===== config.mk =====
export PLATFORM = asap7
export DESIGN_NAME = wb_trace_buffer
export DESIGN_NICKNAME = d
export VERILOG_FILES = /design/src/rtl/wb_trace_buffer_pkg.sv /design/src/rtl/wb_trace_buffer_ring.sv /design/src/rtl/wb_trace_buffer.sv
export SDC_FILE = /design/constraint.sdc
export NUM_CORES = 1
export LEC_CHECK = 0
export ABC_AREA = 1
export BUFFER_PORTS_ARGS = -buffer_cell BUFx2_ASAP7_75t_R
export CAP_MARGIN = 40
export CORE_AREA = 1.5 1.5 39.1 39.3
export CORNER = BC
export CTS_BUF_LIST = BUFx4_ASAP7_75t_R BUFx8_ASAP7_75t_R BUFx16f_ASAP7_75t_R
export DETAILED_ROUTE_END_ITERATION = 10
export DIE_AREA = 0 0 40.6 40.8
export GPL_ROUTABILITY_DRIVEN = 0
export PLACE_DENSITY = 0.74
export SETUP_SLACK_MARGIN = 50.0
export SLEW_MARGIN = 40
export SYNTH_ARGS = -nofsm -noshare
export SYNTH_HDL_FRONTEND = slang
export SYNTH_SLANG_ARGS = --single-unit

===== constraint.sdc =====
# times in ps, capacitances in fF
create_clock -name clock -period 307 [get_ports clock]
set_input_delay 0 -clock clock [delete_from_list [all_inputs] [get_ports clock]]
set_output_delay 0 -clock clock [all_outputs]
set_load 10 [all_outputs]

===== src/rtl/wb_trace_buffer_pkg.sv =====
// Shared encodings for the trace buffer: FSM states, entry field widths, channel ids.
package wb_trace_buffer_pkg;

  typedef enum logic [1:0] {
    S_IDLE      = 2'd0,
    S_ARMED     = 2'd1,
    S_TRIGGERED = 2'd2,
    S_DONE      = 2'd3
  } state_t;

  localparam int CH_W   = 3;
  localparam int MAX_CH = 8;

  localparam logic [CH_W-1:0] CH_REGWB = 3'd0;
  localparam logic [CH_W-1:0] CH_DMEM  = 3'd1;

  function automatic logic [3:0] popcnt8(input logic [7:0] v);
    logic [3:0] n;
    n = '0;
    for (int i = 0; i < 8; i++) n = n + {3'b000, v[i]};
    return n;
  endfunction

endpackage


===== src/rtl/wb_trace_buffer_ring.sv =====
// Circular event store; head is the oldest entry, a full ring overwrites its oldest entry.
// Write and pop are never requested together by the top level; clear wins over both.
module trace_ring #(
  parameter int DEPTH = 16,
  parameter int W     = 8
) (
  input  logic                     clock,
  input  logic                     reset,
  input  logic                     i_clr,
  input  logic                     i_wr,
  input  logic                     i_pop,
  input  logic [W-1:0]             i_wdat,
  output logic [W-1:0]             o_head,
  output logic [$clog2(DEPTH):0]   o_count
);
  localparam int PTR_W = $clog2(DEPTH);
  localparam logic [PTR_W:0] CNT_FULL = (PTR_W + 1)'(DEPTH);

  logic [W-1:0]     r_mem [DEPTH];
  logic [PTR_W-1:0] r_wr_ptr;
  logic [PTR_W:0]   r_count;
  logic [PTR_W-1:0] w_head_idx;

  // When full, count's low bits are zero so the head lands on wr_ptr (the oldest slot).
  assign w_head_idx = r_wr_ptr - r_count[PTR_W-1:0];
  assign o_head     = r_mem[w_head_idx];
  assign o_count    = r_count;

  always_ff @(posedge clock) begin
    if (i_wr && !i_clr) r_mem[r_wr_ptr] <= i_wdat;
  end

  always_ff @(posedge clock or negedge reset) begin
    if (!reset) begin
      r_wr_ptr <= '0;
      r_count  <= '0;
    end else if (i_clr) begin
      r_wr_ptr <= '0;
      r_count  <= '0;
    end else if (i_wr) begin
      r_wr_ptr <= r_wr_ptr + PTR_W'(1);
      if (r_count != CNT_FULL) r_count <= r_count + (PTR_W + 1)'(1);
    end else if (i_pop && (r_count != '0)) begin
      r_count <= r_count - (PTR_W + 1)'(1);
    end
  end

endmodule


===== src/rtl/wb_trace_buffer.sv =====
// Triggerable trace capture over NUM_CH write-event channels, drained oldest-first.
// FSM, lowest-channel arbitration, timestamp and drop counters; storage lives in trace_ring.
module wb_trace_buffer
  import wb_trace_buffer_pkg::*;
#(
  parameter int DATA_W  = 32,
  parameter int ADDR_W  = 12,
  parameter int DEPTH   = 16,
  parameter int NUM_CH  = 2,
  parameter int TS_W    = 16,
  parameter int POST    = 4,
  parameter int TIMEOUT = 100
) (
  input  logic                     clock,
  input  logic                     reset,
  input  logic                     arm,
  input  logic                     trig_pc_en,
  input  logic [ADDR_W-1:0]        trig_pc,
  input  logic [ADDR_W-1:0]        pc,
  input  logic [NUM_CH-1:0]        ev_valid,
  input  logic [NUM_CH*ADDR_W-1:0] ev_addr,
  input  logic [NUM_CH*DATA_W-1:0] ev_data,
  output logic                     rd_valid,
  input  logic                     rd_ready,
  output logic [CH_W-1:0]          rd_ch,
  output logic [TS_W-1:0]          rd_ts,
  output logic [ADDR_W-1:0]        rd_addr,
  output logic [DATA_W-1:0]        rd_data,
  output logic [1:0]               state,
  output logic                     triggered,
  output logic                     timed_out,
  output logic [7:0]               dropped
);
  localparam int ENT_W = CH_W + TS_W + ADDR_W + DATA_W;
  localparam int CNT_W = $clog2(DEPTH) + 1;
  localparam int PL_W  = (POST < 1) ? 1 : $clog2(POST + 1);
  localparam logic [PL_W-1:0] POST_L     = PL_W'(POST);
  localparam logic [TS_W-1:0] TIMEOUT_TS = TS_W'(TIMEOUT - 1);

  state_t             r_state, w_state_nxt;
  logic [TS_W-1:0]    r_ts;
  logic [PL_W-1:0]    r_post_left, w_post_nxt;
  logic               r_triggered, r_timed_out;
  logic [7:0]         r_dropped;

  logic               w_any, w_active, w_capture, w_trig_hit, w_timeout_hit, w_pop;
  logic [CH_W-1:0]    w_sel;
  logic [ADDR_W-1:0]  w_sel_addr;
  logic [DATA_W-1:0]  w_sel_data;
  logic [MAX_CH-1:0]  w_ev8;
  logic [3:0]         w_pop_cnt;
  logic [8:0]         w_drop_sum;
  logic [ENT_W-1:0]   w_wdat, w_head;
  logic [CNT_W-1:0]   w_count;

  // Scan high to low so the lowest-index valid channel is the one left selected.
  always_comb begin
    w_sel      = CH_REGWB;
    w_any      = 1'b0;
    w_sel_addr = '0;
    w_sel_data = '0;
    for (int i = NUM_CH - 1; i >= 0; i--) begin
      if (ev_valid[i]) begin
        w_sel      = CH_W'(i);
        w_any      = 1'b1;
        w_sel_addr = ev_addr[i*ADDR_W +: ADDR_W];
        w_sel_data = ev_data[i*DATA_W +: DATA_W];
      end
    end
  end

  always_comb begin
    w_ev8 = '0;
    w_ev8[NUM_CH-1:0] = ev_valid;
  end

  assign w_pop_cnt  = popcnt8(w_ev8);
  assign w_drop_sum = {1'b0, r_dropped} + {5'b00000, w_pop_cnt} - 9'd1;
  assign w_active   = (r_state == S_ARMED) || (r_state == S_TRIGGERED);
  assign w_capture  = w_active && w_any;
  assign w_wdat     = {w_sel, r_ts, w_sel_addr, w_sel_data};

  always_ff @(posedge clock or negedge reset) begin
    if (!reset) r_state <= S_IDLE;
    else        r_state <= w_state_nxt;
  end

  always_comb begin
    w_state_nxt   = r_state;
    w_post_nxt    = r_post_left;
    w_trig_hit    = 1'b0;
    w_timeout_hit = 1'b0;
    if (w_active) begin
      w_timeout_hit = (r_ts == TIMEOUT_TS);
      if (r_state == S_ARMED) begin
        if (trig_pc_en && (pc == trig_pc)) begin
          w_trig_hit  = 1'b1;
          w_post_nxt  = POST_L;
          w_state_nxt = (POST == 0) ? S_DONE : S_TRIGGERED;
        end
      end else if (w_any) begin
        w_post_nxt = r_post_left - PL_W'(1);
        if (r_post_left == PL_W'(1)) w_state_nxt = S_DONE;
      end
      if (w_timeout_hit) w_state_nxt = S_DONE;
    end
    if (arm) w_state_nxt = S_ARMED;
  end

  always_ff @(posedge clock or negedge reset) begin
    if (!reset) begin
      r_ts        <= '0;
      r_post_left <= '0;
      r_triggered <= 1'b0;
      r_timed_out <= 1'b0;
      r_dropped   <= '0;
    end else if (arm) begin
      r_ts        <= '0;
      r_post_left <= '0;
      r_triggered <= 1'b0;
      r_timed_out <= 1'b0;
      r_dropped   <= '0;
    end else begin
      if (w_active && (r_ts != '1)) r_ts <= r_ts + TS_W'(1);
      if (w_capture) r_dropped <= w_drop_sum[8] ? 8'hFF : w_drop_sum[7:0];
      if (w_trig_hit) r_triggered <= 1'b1;
      if (w_timeout_hit) r_timed_out <= 1'b1;
      r_post_left <= w_post_nxt;
    end
  end

  assign rd_valid = (r_state == S_DONE) && (w_count != '0);
  assign w_pop    = rd_valid && rd_ready && !arm;

  trace_ring #(
    .DEPTH (DEPTH),
    .W     (ENT_W)
  ) u_ring (
    .clock   (clock),
    .reset   (reset),
    .i_clr   (arm),
    .i_wr    (w_capture),
    .i_pop   (w_pop),
    .i_wdat  (w_wdat),
    .o_head  (w_head),
    .o_count (w_count)
  );

  assign {rd_ch, rd_ts, rd_addr, rd_data} = w_head;
  assign state     = r_state;
  assign triggered = r_triggered;
  assign timed_out = r_timed_out;
  assign dropped   = r_dropped;

endmodule

== Yosys cells after proc, flatten, opt, wreduce, memory -nomap -nowiden ==
Memories as Yosys holds them, arrays and structs flattened.
Index checks and enable logic that the tools add are counted.

* Memory bits (read-only): 0
* Output and inout bits: 76
* RAM bits: 976
* Bits in latches: 0
* Bits in registers: 40
* Bits of input ports: 119
* Memories: 1

{| class="wikitable"
|+ Memories
! name !! words !! bits a word !! rd ports !! clocked after Yosys merged registers in !! wr ports !! line !! text
|-
| u_ring.r_mem || 16 || 61 || 1 || 0 || 1 || wb_trace_buffer_ring.sv:19 || <nowiki>logic [W-1:0] r_mem [DEPTH];</nowiki>
|}

* Multiplexer cells: 41
* Eq/ne operators: 11
* Shift operators: 0
* Magnitude comparators: 0
* Reductions and logical operators: 23
* Multiply operators: 0
* Divide/modulo/power cells: 0
* Add/sub/neg operators: 9
* Bitwise gates (word level): 0

{| class="wikitable"
|+ Operators with widths
! cell !! count
|-
| two-way mux 32 bit || 2
|-
| two-way mux 16 bit || 2
|-
| two-way mux 12 bit || 2
|-
| two-way mux 8 bit || 3
|-
| two-way mux 5 bit || 4
|-
| adder 16 x 1 -> 16 bit (second input constant) || 1
|-
| equality test 16 x 7 -> 1 bit (second input constant) || 1
|-
| != test 16 bit (second input constant) || 1
|-
| two-way mux 3 bit || 5
|-
| two-way mux 1 bit || 14
|-
| two-way mux 2 bit || 7
|-
| equality test 12 bit || 1
|-
| nonzero test 2 bit || 5
|-
| adder 8 x 2 -> 9 bit || 1
|-
| subtractor 9 x 1 -> 9 bit (second input constant) || 1
|-
| logical AND 1 bit || 8
|-
| two-way mux 4 bit || 2
|-
| nonzero test 4 bit || 2
|-
| nonzero test 3 bit || 2
|-
| adder 5 x 1 -> 5 bit (second input constant) || 1
|-
| != test 5 bit (second input constant) || 1
|-
| nonzero test 5 bit || 1
|-
| subtractor 5 x 1 -> 5 bit (second input constant) || 1
|-
| adder 4 x 1 -> 4 bit (second input constant) || 1
|-
| 14 further kinds || 15
|}

== Depth between registers and ports, before layout ==
Gate-level depths: netlist of the first run.

* Word-level depth: 8
* Gate-level depth with buffers: 14
* Depth with buffers taken out: 11

== Hierarchy ==
A second synthesis of the first run with hierarchy kept.

* Cells, all modules: 6,165
* Area, all modules: 779.432 sq um

{| class="wikitable"
|+ By module, submodules not included
! module !! area an instance (sq um) !! sequential area each (sq um) !! times used !! cells an instance
|-
| trace_ring || 731.799 || 297.345 || 1 || 5,774
|-
| wb_trace_buffer || 47.633 || 11.751 || 1 || 391
|}

== Least setup slack after synthesis of the first run ==
Ideal clock, no wire load.

* Path type: reg-to-output
* Start point: reg u_ring.r_wr_ptr[0]
* End point: out rd_addr[11]
* Buffers on the path: 3
* Cell stages (with the launch flop): 15
* Arrival time: 319.0 ps
* Path slack: -12.0 ps
* Cell sequence: DFFASRHQNx1 BUFx2 INVx1 NOR2x1 FAx1 INVx1 FAx1 XOR2x2 XOR2x2 BUFx2 INVx1 BUFx2 AOI21x1 OAI21x1 NAND2x1

* Word-level cells in the longest chain between the ends: 2

{| class="wikitable"
|+ Ends and longest elaborated chain
! element !! line !! text
|-
| from (decl) || wb_trace_buffer_ring.sv:20 || <nowiki>logic [PTR_W-1:0] r_wr_ptr;</nowiki>
|-
| from (signal assigned) || wb_trace_buffer_ring.sv:41 || <nowiki>r_wr_ptr <= r_wr_ptr + PTR_W'(1);</nowiki>
|-
| subtractor 4 bit || wb_trace_buffer_ring.sv:25 || <nowiki>assign w_head_idx = r_wr_ptr - r_count[PTR_W-1:0];</nowiki>
|-
| memory read (16 x 61 bit) || -- ||
|-
| to (decl) || wb_trace_buffer.sv:27 || <nowiki>output logic [ADDR_W-1:0] rd_addr,</nowiki>
|}

No other way between the ends.

== Final worst setup path of the first run ==
* Start point: reg u_ring.r_wr_ptr[0]
* End point: out rd_data[8]

* Word-level cells in the longest chain between the ends: 2

{| class="wikitable"
|+ Ends and longest elaborated chain
! element !! line !! text
|-
| subtractor 4 bit || wb_trace_buffer_ring.sv:25 ||
|-
| memory read (16 x 61 bit) || -- ||
|-
| to (decl) || wb_trace_buffer.sv:28 || <nowiki>output logic [DATA_W-1:0] rd_data,</nowiki>
|}

No other way between the ends.

==> impl_metrics.csv, run 1 <==
group,metric,value,unit
timing,clock_skew,9.81,ps
final_layout,final_common_cell,"OA21x2",
timing,final.period_utilization,130,%
timing,finalSetupViolations,88,
yosys,ys.flop_type,"DFFHQNx1",
clock_tree,root_buffer,"BUFx8",
power_and_ir_drop,powerDensity,31200,mW/mm^2
yosys,yosys-top-cells-area,"DFFHQNx1 (37%), OA21x2 (13%), AO21x1 (10%), NOR2x1 (8.8%), NAND2x1 (8.3%)",
final_layout,antenna_cells,0,
final_layout,drive_gt1_share,33.9,%
drt,drc_errors,0,
drt,routed_wl,21.0,mm
flow_run,maxCapViolCount,0,
critical_path,critPathArrivalTime,400,ps
timing,rsz0062_at_grt,"yes",
clock_tree,clock_latency,85,ps
global_route,grt_max_degree,100,
clock_tree,max-clock-path-buffers,3,
global_route,overflow,0,
timing,hold_viol,0,
placed_design,pre_cts_slack,6.06,ps
placed_design,io_buffers,192,
clock_tree,cts_tree,"built",
yosys,synth_top_area_share,37.0,%
global_route,grt.total_usage,13.6,%
drt,post_drt_wl_per_cell,2.95,um
yosys,yosysTopAreaCell,"DFFHQNx1",
die,io_pins,195,
critical_path,endpoint_kind,"output pin",
drt,ant_nets,0,
yosys,synth_area_per_cell,0.124,sq um
timing,clock.fmax,2500,MHz
critical_path,critPathMaxStageDelay,46,ps
yosys,yosysWarnings,1,
critical_path,crit_path_cell_trace,"INVx2, NOR2x1, FAx1, BUFx3, BUFx3, INVx5, BUFx24, AO21x1, AO21x1, NAND2x1, OAI21x1, NAND2x2, BUFx6f",
power_and_ir_drop,vdd_ir_drop_max,18.5,mV
drt,viasPerCell,8.35,
final_layout,area_delta_synth_final,14.3,%
die,fp-row-count,139,
final_layout,fin_util,62.4,%
die,die-area,0.00166,sq mm
yosys,ys_seq_area_share,38.9,%
placed_design,dpl.hpwl,11.7,mm
yosys,synth.distinct_cells,38,
outcome,violations,"slew limit, setup timing",
drt,drtIter0Drc,1077,
timing,whs,7.21,ps
global_route,grt_pass1_wl,29.3,mm
timing,tightest_slew,358,ps
outcome,status,"complete, but fails checks",
final_layout,finalNetCount,6865,
timing,slew_viol_final,29,
clock_tree,clk_pin_slew_worst_paths,19,ps
critical_path,required,307,ps
critical_path,crit_slowest_cell,"DFFASRHQNx1",
global_route,grt_pass1_vias,51200,
yosys,syn_area,770,sq um
clock_tree,cts_buffers,52,
timing,final.setup.worst_slack,-92.6,ps
power_and_ir_drop,power_leakage,611,nW
critical_path,crit_fanout,65,
critical_path,start_kind,"flop",
drt,dr.pass1.iters,5,
yosys,ys_ff_latch,1016,
yosys,postSynthCellCount,6216,
critical_path,critPathKind,"reg -> out",
die,die_height,40.8,um
drt,vias,59500,
clock_tree,clock-sinks,1016,
die,core-area,0.00141,sq mm
final_layout,final_cell_mix,"OA21x2 (997), DFFHQNx1 (976), AO21x1 (883)",
timing,period_minus_slack,400,ps
min_path,hp-class,"in -> reg",
die,start_util,54.6,%
clock_tree,htree_levels,2,
yosys,synthArstFlopShare,3.94,%
die,die-width,40.6,um
timing,slew-limit-headroom,-11.7,%
==> metrics by stage <==
stage	power [mW]	setup TNS [ps]	instance area (sq um)	std cells
floorplan	19.7	0	785	6256
global placement	21.8	0	788	6478
detailed placement	21.8	0	789	6483
CTS	27.0	-4088	852	6991
global route	28.1	-5266	880	7131
finish	27.4	-4721	880	7131
==> timing repair <==
| item | 4_1_cts | 5_1_grt |
|---|---|---|
| resized for setup | 309 | 188 |
| cloned | 8 | 57 |
| setup buffers | 34 | 83 |
| pin swaps | 34 | 91 |
| hold endpoints to repair | 680 | 0 |
| hold buffers | 370 | 0 |
| setup endpoints to repair | 777 | 793 |
==> cell type report <==
type / count / area [sq um]
clock buffers: 75 / 19.7
clock inverters: 21 / 1.69
fillers: 6982 / 531
inverters: 242 / 11.5
multi-input cells: 4390 / 422
flip-flops and latches: 1016 / 300
well taps: 348 / 10.1
tie cells: 42 / 1.84
repair buffers: 991 / 112
repair inverters: 6 / 0.569
==> cells in the mapped netlist (40+ instances only) <==
master	n
INVx1	236
BUFx3	71
AO22x1	44
AO21x1	883
NOR2x1	774
OAI21x1	96
AOI21x1	231
DFFASRHQNx1	40
NAND2x1	729
DFFHQNx1	976
BUFx2	485
OA21x2	997
AND3x1	503
==> report_power, final <==
| part | leakage, nW | total (mW) | internal (mW) | switching, mW |
|---|---|---|---|---|
| combinational | 457 | 17.4 | 7.83 | 9.53 |
| sequential | 134 | 6.40 | 6.02 | 0.384 |
| clock | 20.4 | 3.66 | 1.83 | 1.82 |
| total | 611 | 27.4 | 15.7 | 11.7 |
==> critical path, delay by kind of cell, from the launching register on <==
family | cells | cell delay [ps]
adder cells (fa/ha/maj) | 1 | 28
AND/OR/NAND/NOR | 3 | 33
buffers and inverters | 6 | 95
AO/OA/AOI/OAI | 3 | 62
flip-flops | 1 | 46
==> sequential cells by signal (all words and copies together), names as in the netlist <==
signal           flops
dropped              8
r_post_left          3
r_ts                16
state                2
timed_out            1
triggered            1
u_ring.o_count       5
u_ring.r_mem       976
u_ring.r_wr_ptr      4
==> worst paths after layout <==
| check | startpoint | endpoint | slack (ps) | cells after the start |
|---|---|---|---|---|
| max | u_ring.r_wr_ptr[0] | rd_data[8] | -93 | 13 |
| min | ev_data[55] | u_ring.r_mem[15][23] | 7 | 8 |
| max reg2reg | u_ring.r_wr_ptr[3] | u_ring.r_mem[6][17] | -16 | 5 |
| min reg2reg | r_post_left[2] | r_post_left[2] | 43 | 1 |
| max in group asynchronous | reset | r_ts[2] | 213 | 10 |
| min in group asynchronous | reset | u_ring.o_count[3] | 15 | 9 |
==> metal layers <==
metal,GRT usage [%],routed length [um]
M2,33.6,7330
M4,2.82,3050
M6,0,8
M5,1.90,472
M7,0,2
M3,28.0,10200
==> logic make-up after synthesis <==
kind of cell             count (synthesis)  synth area share [%]
adder cells (fa/ha/maj)                  5                 0.133
flip-flops                            1016                  38.9
other                                    2                0.0114
AO/OA/AOI/OAI                         2257                  29.1
buffers and inverters                  808                  6.99
AND/OR/NAND/NOR                       2096                  24.2
XOR/XNOR                                32                 0.667
No activity file was read; power rests on OpenSTA's default activity.
==> run 2: changes to the inputs <==
Settings changed: BUFFER_PORTS_ARGS -buffer_cell BUFx2_ASAP7_75t_R to -buffer_cell BUFx4_ASAP7_75t_R, CTS_BUF_LIST BUFx4_ASAP7_75t_R BUFx8_ASAP7_75t_R BUFx16f_ASAP7_75t_R to not set, REMOVE_ABC_BUFFERS set to 1.
==> run 2 against run 1 <==
Against the previous run: first-iteration DRC count increased by 1.9%; largest cell class unchanged; the run ends with setup timing unresolved; global-route usage about the same; power decreased by 0.80%; die area unchanged.
==> impl_metrics.csv, run 2 (same netlist as run 1, synthesis figures left out) <==
group,metric,value,unit
critical_path,critPathLaunch,"u_ring.r_wr_ptr[0]",
clock_tree,root_buffer,"BUFx8",
timing,setup-tns-final,-4073,ps
timing,rsz0062_at_grt,"yes",
final_layout,finalNetCount,6874,
final_layout,final_common_cell,"OA21x2",
drt,dr.max_layer_used,"M6",
final_layout,top_register,"u_ring.r_mem",
critical_path,ff2ff_setup_slack,30,ps
critical_path,endpoint_kind,"output pin",
clock_tree,clk_pin_slew_worst_paths,14,ps
critical_path,critPathKind,"reg -> out",
drt,vias,59600,
final_layout,final_cell_area,889,sq um
critical_path,path_delay_family,"buffers and inverters",
timing,clock.fmax,2560,MHz
power_and_ir_drop,total_power,27.2,mW
placed_design,post_dp_cell_area,790,sq um
timing,hold_viol,0,
drt,routed_wl,21.4,mm
critical_path,reg2reg_to,"u_ring.r_mem[7][52]",
flow_run,maxCapViolCount,0,
clock_tree,cts_buffers,53,
die,core-area,0.00141,sq mm
critical_path,start_kind,"flop",
timing,whs,8.56,ps
placed_design,placedCellCount,6480,
die,die-area,0.00166,sq mm
timing,slew-limit-headroom,40.5,%
drt,dr.pass1.iters,4,
timing,slew_viol_final,0,
clock_tree,clock_latency,83,ps
global_route,grt_pass1_wl,29.2,mm
timing,clock_skew,8.90,ps
critical_path,worst_r2r_path_depth,11,
final_layout,antenna_cells,0,
drt,wl_m3,10.3,mm
final_layout,final_cell_mix,"OA21x2 (997), DFFHQNx1 (976), AO21x1 (883)",
critical_path,critPathBufInv,5,
global_route,overflow,0,
critical_path,crit_path_cell_trace,"INVx1, NOR2x1, FAx1, BUFx3, BUFx6f, BUFx6f, AO21x1, AO21x1, NAND2x1, OAI21x1, NAND2x1, BUFx6f",
die,die-width,40.6,um
drt,drc_errors,0,
critical_path,critPathMaxStageDelay,44,ps
final_layout,fin_cells,7142,
final_layout,fin_util,63.0,%
global_route,grt_max_degree,77,
placed_design,dpl.hpwl,11.6,mm
drt,wl_m2,7.49,mm
critical_path,timing.rr.start,"state[0]",
critical_path,worst-path-stages,12,
outcome,violations,"setup timing",
power_and_ir_drop,vdd_ir_drop_max,16.4,mV
final_layout,drive_gt1_share,33.0,%
drt,drtIter0Drc,1097,
timing,tightest_slew,190,ps
min_path,hp-class,"in -> reg",
outcome,status,"complete, but fails checks",
drt,post_drt_wl_per_cell,3.00,um
power_and_ir_drop,power_leakage,629,nW
die,io_pins,195,
die,fp-row-count,139,
drt,ant_nets,0,
placed_design,pre_cts_slack,-7.86,ps
critical_path,crit_fanout,46,
placed_design,io_buffers,192,
critical_path,required,307,ps
clock_tree,htree_levels,2,
clock_tree,cts_tree,"built",
final_layout,largest_reg_flops,976,
critical_path,critPathArrivalTime,391,ps
clock_tree,max-clock-path-buffers,3,
timing,finalSetupViolations,61,
global_route,grt_pass1_vias,50800,
critical_path,cpMostUsedCell,"BUFx6f",
drt,wl_m4,3.22,mm
critical_path,worst_setup_path_endpoint,"rd_data[10]",
power_and_ir_drop,powerDensity,30600,mW/mm^2
global_route,grt.total_usage,13.7,%
critical_path,crit_slowest_cell,"DFFASRHQNx1",
timing,final.setup.worst_slack,-83.8,ps
die,die_height,40.8,um
timing,final.period_utilization,127,%
final_layout,area_delta_synth_final,15.5,%
clock_tree,clock-sinks,1016,
drt,viasPerCell,8.35,
die,start_util,54.6,%
timing,period_minus_slack,391,ps
## run 2: metal layers
layer,vias up,track usage (%)
M1,21800,-
M2,32800,33.8
M3,4742,28.0
M4,322,3.16
M5,4,1.36
M6,0,0
M7,-,0
## run 2: what timing repair did
item,in CTS,in global routing
endpoints found under the hold margin,696,0
gates cloned,8,84
setup endpoints to repair,878,855
gates resized for setup,208,336
hold buffers,331,0
setup buffers,33,107
pin swaps,44,116
## run 2: where the power goes
part	internal [mW]	switching, mW
clock	2.03	1.86
sequential	6.02	0.384
combinational	7.72	9.17
## run 2: worst min path at each step
stage | startpoint | depth (start not counted) | to | slack, ps
2_1_floorplan | reset | 0 | dropped[0] | -17
5_1_grt | ev_data[4] | 7 | u_ring.r_mem[11][4] | 4
3_3_place_gp | reset | 1 | triggered | 16
3_5_place_dp | reset | 1 | triggered | 17
4_1_cts | ev_data[16] | 7 | u_ring.r_mem[12][16] | 0.04
6_report | trig_pc[11] | 9 | triggered | 9
## run 2: layout make-up
type / count / area, sq um
Inverter: 242 / 11.6
Fill cell: 6930 / 522
Sequential cell: 1016 / 300
Clock inverter: 16 / 1.59
Clock buffer: 83 / 21.9
Timing Repair Buffer: 995 / 122
Tap cell: 348 / 10.1
Multi-Input combinational cell: 4391 / 419
Tie cell: 42 / 1.84
Timing Repair inverter: 9 / 1.33
## run 2: worst reg2reg max path, stage delays in order (launching register included)
cell and delay, ps:
DFFASRHQNx1 52, BUFx6f 20, NAND2x2 10, NAND2x2 11, NAND2x2 14, NOR2x2 16, AND2x4 28, BUFx6f 16
NAND2x2 17, BUFx6f 20, BUFx12f 17, OA21x2 50
==> run 3: changes to the inputs <==
Settings changed: CORE_AREA 1.5 1.5 39.1 39.3 to 1 1 45.9 32.7, DIE_AREA 0 0 40.6 40.8 to 0 0 46.9 33.7.
==> run 3 against run 2 <==
Against the previous run: wire length decreased by 0.58%; first-iteration DRC count up 3.6%; the flow still finishes with violations (setup timing); critical path type unchanged; final cell count fell by 2.2%; setup slack better by 6.8 ps; sequential cell count is the same.
==> impl_metrics.csv, run 3 (same netlist as run 1, synthesis figures left out) <==
group,metric,value,unit
global_route,grt_pass1_vias,50500,
placed_design,io_buffers,192,
outcome,violations,"setup timing",
power_and_ir_drop,power_leakage,622,nW
critical_path,start_kind,"flop",
clock_tree,cts_buffers,50,
timing,final.setup.worst_slack,-76.9,ps
timing,clock.fmax,2600,MHz
timing,setup-tns-final,-3882,ps
final_layout,area_delta_synth_final,14.9,%
die,die-area,0.00158,sq mm
min_path,hold_depth,8,
clock_tree,max-clock-path-buffers,3,
global_route,grt.total_usage,14.6,%
power_and_ir_drop,powerDensity,31400,mW/mm^2
min_path,hp-class,"in -> reg",
critical_path,ff2ff_setup_slack,2,ps
placed_design,dpl.hpwl,11.4,mm
critical_path,reg2reg_to,"u_ring.r_mem[4][14]",
drt,dr.pass1.iters,4,
critical_path,endpoint_kind,"output pin",
critical_path,critPathArrivalTime,384,ps
die,start_util,54.3,%
global_route,grt_max_degree,110,
timing,hold_viol,0,
flow_run,maxCapViolCount,0,
die,core-area,0.00142,sq mm
drt,ant_nets,0,
drt,routed_wl,21.3,mm
drt,vias,59400,
critical_path,required,307,ps
clock_tree,clock_latency,75,ps
final_layout,drive_gt1_share,32.2,%
critical_path,worst_r2r_path_depth,10,
outcome,status,"complete, but fails checks",
drt,drtIter0Drc,1136,
timing,rsz0062_at_grt,"yes",
drt,post_drt_wl_per_cell,3.05,um
final_layout,antenna_cells,0,
critical_path,timing.rr.start,"state[0]",
clock_tree,cts_tree,"built",
power_and_ir_drop,vdd_ir_drop_max,15.0,mV
final_layout,finalNetCount,6782,
die,fp-row-count,117,
clock_tree,clk_pin_slew_worst_paths,17,ps
clock_tree,clock-sinks,1016,
clock_tree,htree_levels,2,
critical_path,crit_fanout,35,
timing,finalSetupViolations,61,
global_route,overflow,0,
min_path,worstHoldStart,"trig_pc[10]",
die,die-width,46.9,um
final_layout,final_common_cell,"OA21x2",
final_layout,final_cell_mix,"OA21x2 (997), DFFHQNx1 (976), AO21x1 (883)",
clock_tree,root_buffer,"BUFx16f",
timing,slew-limit-headroom,15.9,%
min_path,min_to,"triggered",
timing,period_minus_slack,384,ps
timing,slew_viol_final,0,
timing,final.period_utilization,125,%
die,io_pins,195,
global_route,grt_pass1_wl,29.5,mm
critical_path,critPathKind,"reg -> out",
timing,tightest_slew,269,ps
final_layout,largest_reg_flops,976,
die,die_height,33.7,um
timing,clock_skew,9.10,ps
drt,viasPerCell,8.51,
final_layout,top_register,"u_ring.r_mem",
drt,drc_errors,0,
final_layout,fin_util,62.4,%
run 3: cell count changes in the layout (fill, tap and decap cells not counted), moves of 10 or more:
cell and change:
BUFx6f -49, BUFx12f -17, BUFx16f -34, BUFx8 -10, BUFx24 +57, BUFx2 -24
run 3: how the worst max path moves through the flow:
stage                        from          end  slack, ps  cells past startpoint
6_report        u_ring.o_count[0]  rd_addr[10]        -77                     12
5_1_grt         u_ring.o_count[0]   rd_addr[7]        -90                     13
4_1_cts        u_ring.r_wr_ptr[0]   rd_addr[7]        -64                     13
3_5_place_dp   u_ring.r_wr_ptr[0]     rd_ts[7]          6                     13
3_3_place_gp   u_ring.r_wr_ptr[0]     rd_ts[7]          3                     13
2_1_floorplan  u_ring.r_wr_ptr[0]   rd_addr[0]      -4502                      9
run 3: stage by stage:
stage,std cells,instance area (sq um),power (mW),hold WS (ps),worst slack (ps)
finish,6987,884,27.8,8.44,-76.9
CTS,6842,853,26.9,0.552,-63.9
floorplan,5690,728,15.0,-16.9,-4502
global placement,6401,788,21.6,15.1,2.70
detailed placement,6406,789,21.6,15.8,5.78
global route,6987,884,28.4,5.06,-90.1
run 3: layout make-up:
type | instances | area (sq um)
clock buffer | 78 | 26.3
tap | 293 | 8.54
multi-input combinational | 4391 | 420
timing repair buffer | 908 | 115
inverter | 242 | 11.7
tie | 42 | 1.84
sequential | 1016 | 300
fill | 6979 | 533
clock inverter | 10 | 0.962
timing repair inverter | 7 | 0.714
run 3: what timing repair did:
item                                    in CTS  in global routing
hold endpoints to repair                   485                  0
gates resized for setup                    238                212
setup buffers                               29                 79
endpoints found under the setup margin     907                805
cloned                                      18                 65
pin swaps                                   53                110
hold buffers                               301                  0
run 3: per-layer routing:
metal	vias up	share of wire, %	GRT usage (%)	wire length (um)
M1	21600	-	-	-
M2	32600	37	38.2	7900
M3	4876	46	28.5	9880
M4	343	15	2.91	3200
M5	15	1.5	1.55	318
M6	0	0.052	0.0193	11
M7	-	0	0	0
run 3: report_power, final:
part,internal [mW],switching (mW),total [mW]
sequential,6.02,0.387,6.40
combinational,7.74,9.25,17.0
clock,2.56,1.83,4.40
total,16.3,11.5,27.8
run 3: worst max-delay path, stage by stage, from the launching register on:
cell and delay, ps:
DFFASRHQNx1 46, BUFx3 18, NOR2x2 8, FAx1 45, BUFx3 31, BUFx6f 20
BUFx12f 19, AO21x1 25, AO21x1 18, AOI21x1 11, OAI21x1 10, NAND2x1 13
BUFx6f 17
